`src/rtl/mem_stage_lsu.sv`:
```
// Memory-stage load/store unit: drives a req/gnt/rvalid data-memory port, stalls
// the pipeline for each access and aligns/extends returned load data.
module mem_stage_lsu #(
  parameter logic [7:0] MAX_WAIT = 8'd255
) (
  input  logic        clk,
  input  logic        rst,
  input  logic        ex_valid,
  input  logic        mem_read,
  input  logic        mem_write,
  input  logic [2:0]  funct3,
  input  logic [31:0] addr,
  input  logic [31:0] wdata,
  output logic        stall,
  output logic        done,
  output logic [31:0] rdata,
  output logic        acc_fault,
  output logic        bus_err,
  output logic        dm_req,
  output logic        dm_we,
  output logic [31:0] dm_addr,
  output logic [3:0]  dm_be,
  output logic [31:0] dm_wdata,
  input  logic        dm_gnt,
  input  logic        dm_rvalid,
  input  logic [31:0] dm_rdata
);

  typedef enum logic [1:0] {IDLE, REQ, RESP, DONE} state_t;

  state_t      state, state_nxt;
  logic [7:0]  cnt;
  logic        err_q;
  logic        we_q;
  logic [2:0]  f3_q;
  logic [31:0] addr_q;
  logic [31:0] wdata_q;
  logic        access;
  logic        fault;
  logic        accept;
  logic        timeout;
  logic        to_evt;

  function automatic logic illegal(input logic rd, input logic wr,
                                   input logic [2:0] f3, input logic [1:0] off);
    logic bad;
    bad = 1'b0;
    if (rd && wr) bad = 1'b1;
    if (wr && (f3 > 3'b010)) bad = 1'b1;
    if (rd && ((f3 == 3'b011) || (f3[2:1] == 2'b11))) bad = 1'b1;
    if ((f3[1:0] == 2'b01) && off[0]) bad = 1'b1;
    if ((f3[1:0] == 2'b10) && (off != 2'b00)) bad = 1'b1;
    return bad;
  endfunction

  function automatic logic [3:0] byte_en(input logic [1:0] sz, input logic [1:0] off);
    case (sz)
      2'b00:   return 4'b0001 << off;
      2'b01:   return off[1] ? 4'b1100 : 4'b0011;
      default: return 4'b1111;
    endcase
  endfunction

  function automatic logic [31:0] store_data(input logic [1:0] sz, input logic [31:0] d);
    case (sz)
      2'b00:   return {4{d[7:0]}};
      2'b01:   return {2{d[15:0]}};
      default: return d;
    endcase
  endfunction

  function automatic logic [31:0] load_ext(input logic [2:0] f3, input logic [1:0] off,
                                           input logic [31:0] word);
    logic [31:0] sh;
    sh = word >> {off, 3'b000};
    case (f3)
      3'b000:  return {{24{sh[7]}}, sh[7:0]};
      3'b100:  return {24'd0, sh[7:0]};
      3'b001:  return {{16{sh[15]}}, sh[15:0]};
      3'b101:  return {16'd0, sh[15:0]};
      default: return sh;
    endcase
  endfunction

  assign access  = ex_valid & (mem_read | mem_write);
  assign fault   = illegal(mem_read, mem_write, funct3, addr[1:0]);
  assign timeout = (cnt == (MAX_WAIT - 8'd1));
  assign to_evt  = ((state == REQ) && !dm_gnt && timeout) ||
                   ((state == RESP) && !dm_rvalid && timeout);

  always_comb begin
    state_nxt = state;
    stall     = 1'b0;
    done      = 1'b0;
    acc_fault = 1'b0;
    bus_err   = 1'b0;
    dm_req    = 1'b0;
    dm_we     = 1'b0;
    dm_addr   = '0;
    dm_be     = '0;
    dm_wdata  = '0;
    accept    = 1'b0;
    case (state)
      IDLE: begin
        if (access) begin
          if (fault) begin
            acc_fault = 1'b1;
          end else begin
            stall     = 1'b1;
            accept    = 1'b1;
            state_nxt = REQ;
          end
        end
      end
      REQ: begin
        stall    = 1'b1;
        dm_req   = 1'b1;
        dm_we    = we_q;
        dm_addr  = {addr_q[31:2], 2'b00};
        dm_be    = byte_en(f3_q[1:0], addr_q[1:0]);
        dm_wdata = store_data(f3_q[1:0], wdata_q);
        if (dm_gnt)       state_nxt = RESP;
        else if (timeout) state_nxt = DONE;
      end
      RESP: begin
        stall = 1'b1;
        if (dm_rvalid || timeout) state_nxt = DONE;
      end
      DONE: begin
        done      = 1'b1;
        bus_err   = err_q;
        state_nxt = IDLE;
      end
    endcase
  end

  // Control and load-result registers
  always_ff @(posedge clk or negedge rst) begin
    if (!rst) begin
      state <= IDLE;
      cnt   <= '0;
      err_q <= 1'b0;
      rdata <= '0;
    end else begin
      state <= state_nxt;
      if (accept) begin
        cnt   <= '0;
        err_q <= 1'b0;
      end else if ((state == REQ) || (state == RESP)) begin
        cnt <= cnt + 8'd1;
      end
      if (to_evt) begin
        err_q <= 1'b1;
        if (!we_q) rdata <= '0;
      end else if ((state == RESP) && dm_rvalid && !we_q) begin
        rdata <= load_ext(f3_q, addr_q[1:0], dm_rdata);
      end
    end
  end

  // Access capture; only meaningful once accepted
  always_ff @(posedge clk) begin
    if (accept) begin
      addr_q  <= addr;
      wdata_q <= wdata;
      f3_q    <= funct3;
      we_q    <= mem_write;
    end
  end

endmodule

```
`config.mk`:
```
export PLATFORM = asap7
export DESIGN_NAME = mem_stage_lsu
export DESIGN_NICKNAME = d
export VERILOG_FILES = /design/src/rtl/mem_stage_lsu.sv
export SDC_FILE = /design/constraint.sdc
export NUM_CORES = 1
export LEC_CHECK = 0
export ABC_AREA = 1
export CAP_MARGIN = 25
export CELL_PAD_IN_SITES_DETAIL_PLACEMENT = 0
export CELL_PAD_IN_SITES_GLOBAL_PLACEMENT = 1
export CORE_ASPECT_RATIO = 0.8
export CORE_UTILIZATION = 49
export CORNER = BC
export CTS_CLUSTER_SIZE = 30
export DETAILED_ROUTE_END_ITERATION = 7
export DONT_BUFFER_PORTS = 1
export PLACE_DENSITY = 0.86
export SLEW_MARGIN = 5
export SYNTH_ARGS = -nofsm -noshare
export SYNTH_HDL_FRONTEND = slang
export SYNTH_SLANG_ARGS = --single-unit
export TNS_END_PERCENT = 5
```
`constraint.sdc`:
```
# times in ps, capacitances in fF
create_clock -name clk -period 260 [get_ports clk]
set_clock_uncertainty 15 [all_clocks]
set_input_delay 26 -clock clk [delete_from_list [all_inputs] [get_ports clk]]
set_output_delay 26 -clock clk [all_outputs]
set_load 5 [all_outputs]
```
==> out/metrics.yaml, run 1 <==
hold_class: "input port to flip-flop"
pre_cts_ws_ps: 27.9
hold_viol: 0
cp-start-kind: "flip-flop"
setup_viol: 6
irDropWorstVdd_mv: 12.9
ys_warn_count: 1
dr.pass1.iters: 4
holdWs_ps: 1.07
postRouteAntennaNets: 0
cp_max_fo: 40
p_sw_frac: 0.473
nNetsFinal: 1395
slowest_delay_ps: 46
grt_usage: 0.106
whs_endpoint: "state[0]"
switchingPower_mw: 2.20
start_util: 0.503
coreArea_um2: 206
rsz0062_at_grt: "true"
finalPower_mw: 4.64
synth-main-ff-cell: "DFFHQNx1"
intPower_mw: 2.44
drtIter0Drc: 184
combPwrFrac: 0.650
grt_pass1_vias: 7544
cp-end-kind: "output pin"
pwr-share-clk: 0.081
reg2regPathDepth: 8
reg2reg_slack_ps: 6
via_per_inst: 6.35
drv_slew: 0
grt_max_degree: 41
yosysMostFrequentCell: "NAND2x1"
worstPathArrival_ps: 222
die_area_um2: 273
min_from: "mem_read"
r2r-start: "addr_q[0]"
final_layout_size_suffix_gt1_frac: 0.403
hpwl_um: 1710
syn_avg_cell_area_um2: 0.119
crit_type: "flip-flop to output pin"
status: "complete, but fails checks"
wire_per_inst_um: 1.88
n_antenna_cell: 0
io_buffers: 0
synthTopCellsByCount: "236 x NAND2x1, 118 x INVx1, 88 x OAI21x1, 75 x NOR2x1, 68 x DFFHQNx1"
place.gp.congestion: 0.576
synth_top_cell_area_share: 0.200
grt_pass1_wl_um: 3730
cp_cell_sequence: "BUFx3 -> INVx3 -> BUFx3 -> AND3x2"
syn_inst: 868
ys_top_cells_by_area: "NAND2x1 20%, DFFHQNx1 19%, DFFASRHQNx1 16%, OAI21x1 9.9%, NOR2x1 6.3%"
maxCapViolCount: 0
ios: 212
yosys.area.top_type: "NAND2x1"
cts-root-buf: "BUFx4"
drc: 0
tightestPinTransition_ps: 133
die_w_um: 18.2
required_ps: 219
dr_wl_m3_um: 1260
fin_ws_ps: -2.79
leakage_nw: 82.4
row_count: 47
layout_min_cycle_time_ps: 263
async_reset_ff_frac: 0.387
drt-total-wl_um: 2620
clkLatencyLatePin_ps: 53
cts_buffer_depth: 2
fin_util: 0.666
post_synth_num_cell_types: 33
powerDensity_mw_per_mm2: 33900
cpMostUsedCell: "BUFx3"
rr_endpoint: "rdata[1]"
slew_headroom: 0.584
area_growth_pct: 32.5
max_freq_ghz: 3.81
synth_seq_cells: 111
hold_path_depth: 5
clock-sinks: 111
overflow: 0
cts_tree: "built"
die_h_um: 15.0
synthesis.area_um2: 103
wirelength_m2_um: 893
critPathSlowestCell: "DFFASRHQNx1"
path_clk_slew_ps: 24
fin_crit_sh: 1.01
violations: "setup timing"
cts_buffers: 9
h-tree-depth: 3
wl_m4_um: 299
seq_area_frac_synth: 0.350
vias: 8815
seqPwrFrac: 0.269
per-layer routing:
layer | GRT usage | up-vias | part of all wire
M6 | 0 | 0 | 0
M3 | 0.196 | 634 | 0.48
M7 | 0 | - | 0
M1 | - | 3467 | -
M2 | 0.239 | 4544 | 0.34
M4 | 0.0407 | 170 | 0.11
M5 | 0.0455 | 0 | 0.062
cell usage in the layout (no fill, tap or decap), types with 4 or more instances in the layout:
master / Yosys / routed
BUFx2: 24 / 382
BUFx3: 8 / 30
NAND2x1: 236 / 236
INVx1: 118 / 115
OA21x2: 22 / 22
TIEHIx1: 1 / 43
OA22x2: 7 / 7
AOI21x1: 22 / 22
DFFASRHQNx1: 43 / 43
INVx2: 3 / 5
NOR2x1: 75 / 75
OAI21x1: 88 / 88
NAND2x2: 6 / 6
BUFx6f: 13 / 6
AND3x1: 54 / 42
BUFx4: 0 / 9
AO21x1: 32 / 32
AND3x2: 0 / 11
DFFHQNx1: 68 / 67
OR3x1: 4 / 4
AND2x2: 22 / 22
through the flow:
step	TNS (ps)	std cells	instance area, µm²
CTS	-12.2	1204	123
finish	-13.1	1388	137
global placement	0	984	105
global route	-81.4	1388	137
floorplan	0	911	105
detailed placement	0	984	105
timing repair:
| item | CTS | global route |
|---|---|---|
| resized for setup | 6 | 18 |
| setup buffers | 2 | 4 |
| setup endpoints to repair | 22 | 44 |
| hold endpoints to repair | 146 | 103 |
| gates cloned | 0 | 0 |
| pin swaps | 2 | 4 |
| hold buffers | 202 | 180 |
state kept, by name, indices dropped and copies added, names as in the netlist:
name,cells
state,2
cnt,8
addr_q,32
rdata,32
err_q,1
wdata_q,32
f3_q,3
we_q,1
how the worst max path moves through the flow:
| stage | start | to | slack, ps | cells after the start |
|---|---|---|---|---|
| CTS | state[0] | stall | -5 | 6 |
| finish | state[0] | dm_wdata[5] | -3 | 4 |
| detailed placement | state[1] | addr_q[4] | 28 | 6 |
| floorplan | state[0] | stall | 44 | 5 |
| global placement | state[1] | addr_q[4] | 29 | 6 |
| global route | f3_q[1] | dm_wdata[30] | -7 | 6 |
power by group through the flow:
stage	Clock (mW)	Combinational [mW]	Sequential, mW
final	0.375	3.02	1.25
after global routing	0.397	3.14	1.26
after CTS	0.380	2.70	1.25
after detailed placement	0	2.43	1.28
after global placement	0	2.42	1.27
after floorplan	0	2.29	1.25
area by class of cell:
type                       instances  area (µm²)
fill                            1032        68.7
multi-input combinational        580        56.3
sequential                       111        36.1
timing repair buffer             419        31.6
inverter                         123        5.60
tap                               94        2.74
tie                               45        1.97
clock inverter                     6        1.50
clock buffer                      10        1.09
logic make-up (layout without fill, tap and decap cells):
family,Yosys count,after routing,synth area share
simple gates,405,405,0.353
buf+inv,175,558,0.107
compound gates,172,172,0.184
flops,111,111,0.350
xor+xnor,3,3,0.00466
other cells,2,45,0.000847
critical path, delay by kind of cell, from the launching register on:
kind,cells,cell delay (ps)
buffers and inverters,3,54
flip-flops,1,46
AND/OR/NAND/NOR,1,45
Power figures use the tool's default switching activity.
==> run 2, diff against run 1 <==
- BUFFER_PORTS_ARGS: unset -> -buffer_cell BUFx2_ASAP7_75t_R
- CORE_MARGIN: unset -> 1.2
- CORE_UTILIZATION: 49 -> 42
- DONT_BUFFER_PORTS: 1 -> unset
==> out/metrics.yaml, run 2 (synthesized netlist as in run 1, its figures left out) <==
grt_usage: 0.0986
holdWs_ps: 0.510
cp_cell_sequence: "BUFx4f -> OA21x2 -> OA21x2 -> BUFx2"
nNetsFinal: 1523
via_per_inst: 6.08
cts_tree: "built"
status: "complete, but fails checks"
seqPwrFrac: 0.266
fillers: 1262
pre_cts_ws_ps: 19.7
cp_max_fo: 27
cp-end-kind: "output pin"
reg_top3: "addr_q x32, rdata x32, wdata_q x32"
area_growth_pct: 43.7
drtIter0Drc: 160
overflow: 0
crit_cells: 4
coreArea_um2: 240
io_buffers: 209
layout_min_cycle_time_ps: 262
dr.pass1.iters: 4
start_util: 0.430
die_w_um: 19.9
place.gp.congestion: 0.571
critPathSlowestCell: "DFFHQNx2"
reg2reg_slack_ps: 6
grt_pass1_vias: 8602
postRouteAntennaNets: 0
drv_slew: 0
grt_max_degree: 44
p_sw_frac: 0.478
dr_wl_m3_um: 1290
use_m2: 0.219
maxCapViolCount: 0
crit_start: "addr_q[0]"
rr_endpoint: "rdata[3]"
fin_crit_sh: 1.01
fin_ws_ps: -2.22
powerDensity_mw_per_mm2: 31800
required_ps: 219
tightestPinTransition_ps: 141
fin_util: 0.618
cts_buffers: 9
h-tree-depth: 3
r2r-start: "addr_q[0]"
vias: 9268
n_antenna_cell: 0
grt_pass1_wl_um: 4160
cpMostUsedCell: "OA21x2"
crit_type: "flip-flop to output pin"
setup_viol: 2
cp-start-kind: "flip-flop"
max_freq_ghz: 3.81
wire_per_inst_um: 1.80
intPower_mw: 2.47
slowest_delay_ps: 62
leakage_nw: 91.9
die_area_um2: 328
m4_usage: 0.0383
layout_common_cells: "493 x BUFx2, 229 x NAND2x1, 114 x INVx1, 88 x OAI21x1, 73 x NOR2x1"
drc: 0
worstPathArrival_ps: 221
path_buf_inv: 2
row_count: 51
slew_headroom: 0.560
multi_input_area_um2: 56.6
pwr-share-clk: 0.090
crit_family: "flip-flops"
rsz0062_at_grt: "true"
die_h_um: 16.4
endpoint: "dm_be[2]"
clkLatencyLatePin_ps: 55
violations: "setup timing"
switchingPower_mw: 2.26
hpwl_um: 1910
clock-sinks: 111
cts_buffer_depth: 2
regArea_um2: 36.2
wirelength_m2_um: 990
ios: 212
use_m3: 0.193
gr-max-usage-layer: "M2"
wl_m4_um: 323
path_clk_slew_ps: 32
hold_viol: 0
hold_class: "input port to flip-flop"
reg2regPathDepth: 8
final_layout_size_suffix_gt1_frac: 0.458
irDropWorstVdd_mv: 9.50
finalPower_mw: 4.72
combPwrFrac: 0.644
drt-total-wl_um: 2750
mostFrequentLayoutCell: "BUFx2"
cts-root-buf: "BUFx4"
run 2: changes by cell type in the layout (fill, tap and decap cells not counted), moves of 3 or more:
cell | previous run | this run
BUFx2 | 382 | 493
BUFx6f | 6 | 20
AND3x1 | 42 | 54
AND3x2 | 11 | 0
NAND2x1 | 236 | 229
NAND2x2 | 6 | 13
DFFHQNx1 | 67 | 64
DFFHQNx2 | 1 | 4
run 2: worst min path at each step:
| stage | from | to | slack [ps] | depth (start not counted) |
|---|---|---|---|---|
| floorplan | rst | cnt[0] | -6 | 0 |
| global placement | err_q | err_q | 24 | 1 |
| detailed placement | err_q | err_q | 24 | 1 |
| CTS | ex_valid | state[0] | -20 | 5 |
| global route | wdata[30] | wdata_q[30] | -0.2 | 6 |
| finish | mem_read | state[0] | 0.5 | 6 |
run 2: layout make-up:
class	count	share of cell area
Clock inverter	7	0.0132
Multi-Input combinational cell	580	0.381
Inverter	123	0.0381
Tie cell	45	0.0133
Timing Repair Buffer	547	0.284
Sequential cell	111	0.244
Clock buffer	9	0.00619
Tap cell	102	0.0200
run 2: routing by layer:
metal | share of wire | vias up
M2 | 0.36 | 4790
M1 | - | 3723
M6 | 0 | 0
M7 | 0 | -
M3 | 0.47 | 607
M4 | 0.12 | 146
M5 | 0.053 | 2
run 2: repair_timing:
item	4_1_cts	5_1_grt
hold buffers	245	52
pin swaps	7	14
hold endpoints to repair	144	31
setup endpoints to repair	66	55
gates cloned	0	1
setup buffers	11	6
gates resized for setup	36	35
run 2: through the flow:
step                setup TNS, ps  cell area, µm²  cells
floorplan                       0             105    911
detailed placement              0             120   1193
global route                -42.8             148   1524
finish                      -4.32             148   1524
CTS                        -0.876             143   1465
global placement                0             120   1193
run 2: power by group through the flow:
| stage | clock network [mW] | logic (mW) | registers [mW] |
|---|---|---|---|
| floorplan | 0 | 2.29 | 1.25 |
| global placement | 0 | 2.65 | 1.28 |
| detailed placement | 0 | 2.66 | 1.29 |
| CTS | 0.428 | 2.91 | 1.25 |
| global route | 0.446 | 3.18 | 1.27 |
| finish | 0.426 | 3.04 | 1.25 |
run 2: worst register-to-register path, stage by stage, from the launching register on:
cell	delay (ps)
DFFHQNx2	62
INVx4	27
BUFx3	38
NOR2x1	16
AO21x1	23
OA22x2	21
BUFx2	14
OAI21x1	8
BUFx2	15
==> run 3, diff against run 2 <==
- SKIP_LAST_GASP: unset -> 1
==> out/metrics.yaml, run 3 (synthesized netlist as in run 1, its figures left out) <==
status: "complete, but fails checks"
violations: "setup timing"
wire_per_inst_um: 1.78
via_per_inst: 6.04
required_ps: 219
cp-start-kind: "flip-flop"
pre_cts_ws_ps: 19.7
hold_class: "input port to flip-flop"
drc: 0
cts_buffer_depth: 2
rsz0062_at_grt: "true"
fin_ws_ps: -7.22
io_buffers: 209
max_freq_ghz: 3.74
area_growth_pct: 42.1
ios: 212
worstPathArrival_ps: 226
layout_min_cycle_time_ps: 267
tightestPinTransition_ps: 142
wirelength_m2_um: 982
slew_headroom: 0.556
leakage_nw: 89.8
n_antenna_cell: 0
fin_crit_sh: 1.03
drv_slew: 0
cts-root-buf: "BUFx4"
nNetsFinal: 1515
path_clk_slew_ps: 29
finalNonFillerCells: 1516
fin_util: 0.611
drtIter0Drc: 176
cp_max_fo: 40
row_count: 51
die_h_um: 16.4
h-tree-depth: 3
cts_tree: "built"
powerDensity_mw_per_mm2: 31700
vias: 9157
crit_type: "flip-flop to output pin"
slowest_delay_ps: 56
start_util: 0.430
hpwl_um: 1910
grt_pass1_vias: 8607
layout_common_cells: "501 x BUFx2, 230 x NAND2x1, 114 x INVx1, 88 x OAI21x1, 74 x NOR2x1"
reg_top3: "addr_q x32, rdata x32, wdata_q x32"
irDropWorstVdd_mv: 9.05
die_w_um: 19.9
dr_wl_m3_um: 1270
clock-sinks: 111
overflow: 0
wl_m4_um: 315
cts_buffers: 9
grt_pass1_wl_um: 4150
grt_max_degree: 44
holdWs_ps: 0.824
cp-end-kind: "output pin"
setup_viol: 30
mostFrequentLayoutCell: "BUFx2"
hold_viol: 0
clkLatencyLatePin_ps: 55
critPathSlowestCell: "DFFASRHQNx1"
finalPower_mw: 4.65
final_layout_size_suffix_gt1_frac: 0.453
postRouteAntennaNets: 0
die_area_um2: 328
drt-total-wl_um: 2710
place_inst: 1193
dr.pass1.iters: 4
grt_usage: 0.0986
maxCapViolCount: 0
place.gp.congestion: 0.571
cp_cell_sequence: "BUFx3 -> INVx3 -> BUFx6f -> AND3x1 -> BUFx2"
coreArea_um2: 240
-- run 3: timing repair --
action,CTS,global route
pin swaps,1,2
setup buffers,11,3
gates cloned,0,0
setup endpoints to repair,66,60
hold endpoints to repair,144,27
gates resized for setup,28,6
hold buffers,245,48
-- run 3: report_power, final --
group | internal, mW | leakage [nW] | switching, mW | total, mW
logic | 1.17 | 72.6 | 1.81 | 2.97
registers | 1.12 | 15.5 | 0.136 | 1.25
clock network | 0.129 | 1.76 | 0.295 | 0.424
-- run 3: metrics by stage --
stage / cell area (µm²) / setup TNS, ps
after floorplan: 105 / 0
after global placement: 120 / 0
after detailed placement: 120 / 0
after CTS: 143 / -34.9
after global routing: 147 / -301
final: 147 / -96.4
-- run 3: metal layers --
layer / vias to the layer above / track usage / share of wire
M1: 3707 / - / -
M2: 4707 / 0.220 / 0.36
M3: 595 / 0.192 / 0.47
M4: 148 / 0.0378 / 0.12
M5: 0 / 0.0323 / 0.051
M6: 0 / 0 / 0
M7: - / 0 / 0
-- run 3: worst max-delay path, delay by kind of cell, from the launching register on --
family	cells	cell delay (ps)
simple gates	1	27
buf+inv	4	68
flops	1	56
-- run 3: path summary, 6_finish.rpt --
kind,from,end,slack [ps],depth (start not counted)
setup reg to reg,state[0],addr_q[2],7,10
max in group asynchronous,rst,cnt[1],194,3
min in group asynchronous,rst,rdata[22],1,3
setup / recovery,state[0],dm_wdata[3],-7,5
hold reg to reg,err_q,err_q,24,1
hold / removal,mem_read,state[0],0.8,6
-- run 3: layout make-up --
cell class              instances  area (µm²)
repair buffers                539        40.8
tie cells                      45        1.97
multi-input cells             580        56.5
well taps                     102        2.97
fillers                      1286        93.3
flip-flops and latches        111        36.2
clock buffers                   9       0.919
inverters                     123        5.61
clock inverters                 7        1.95
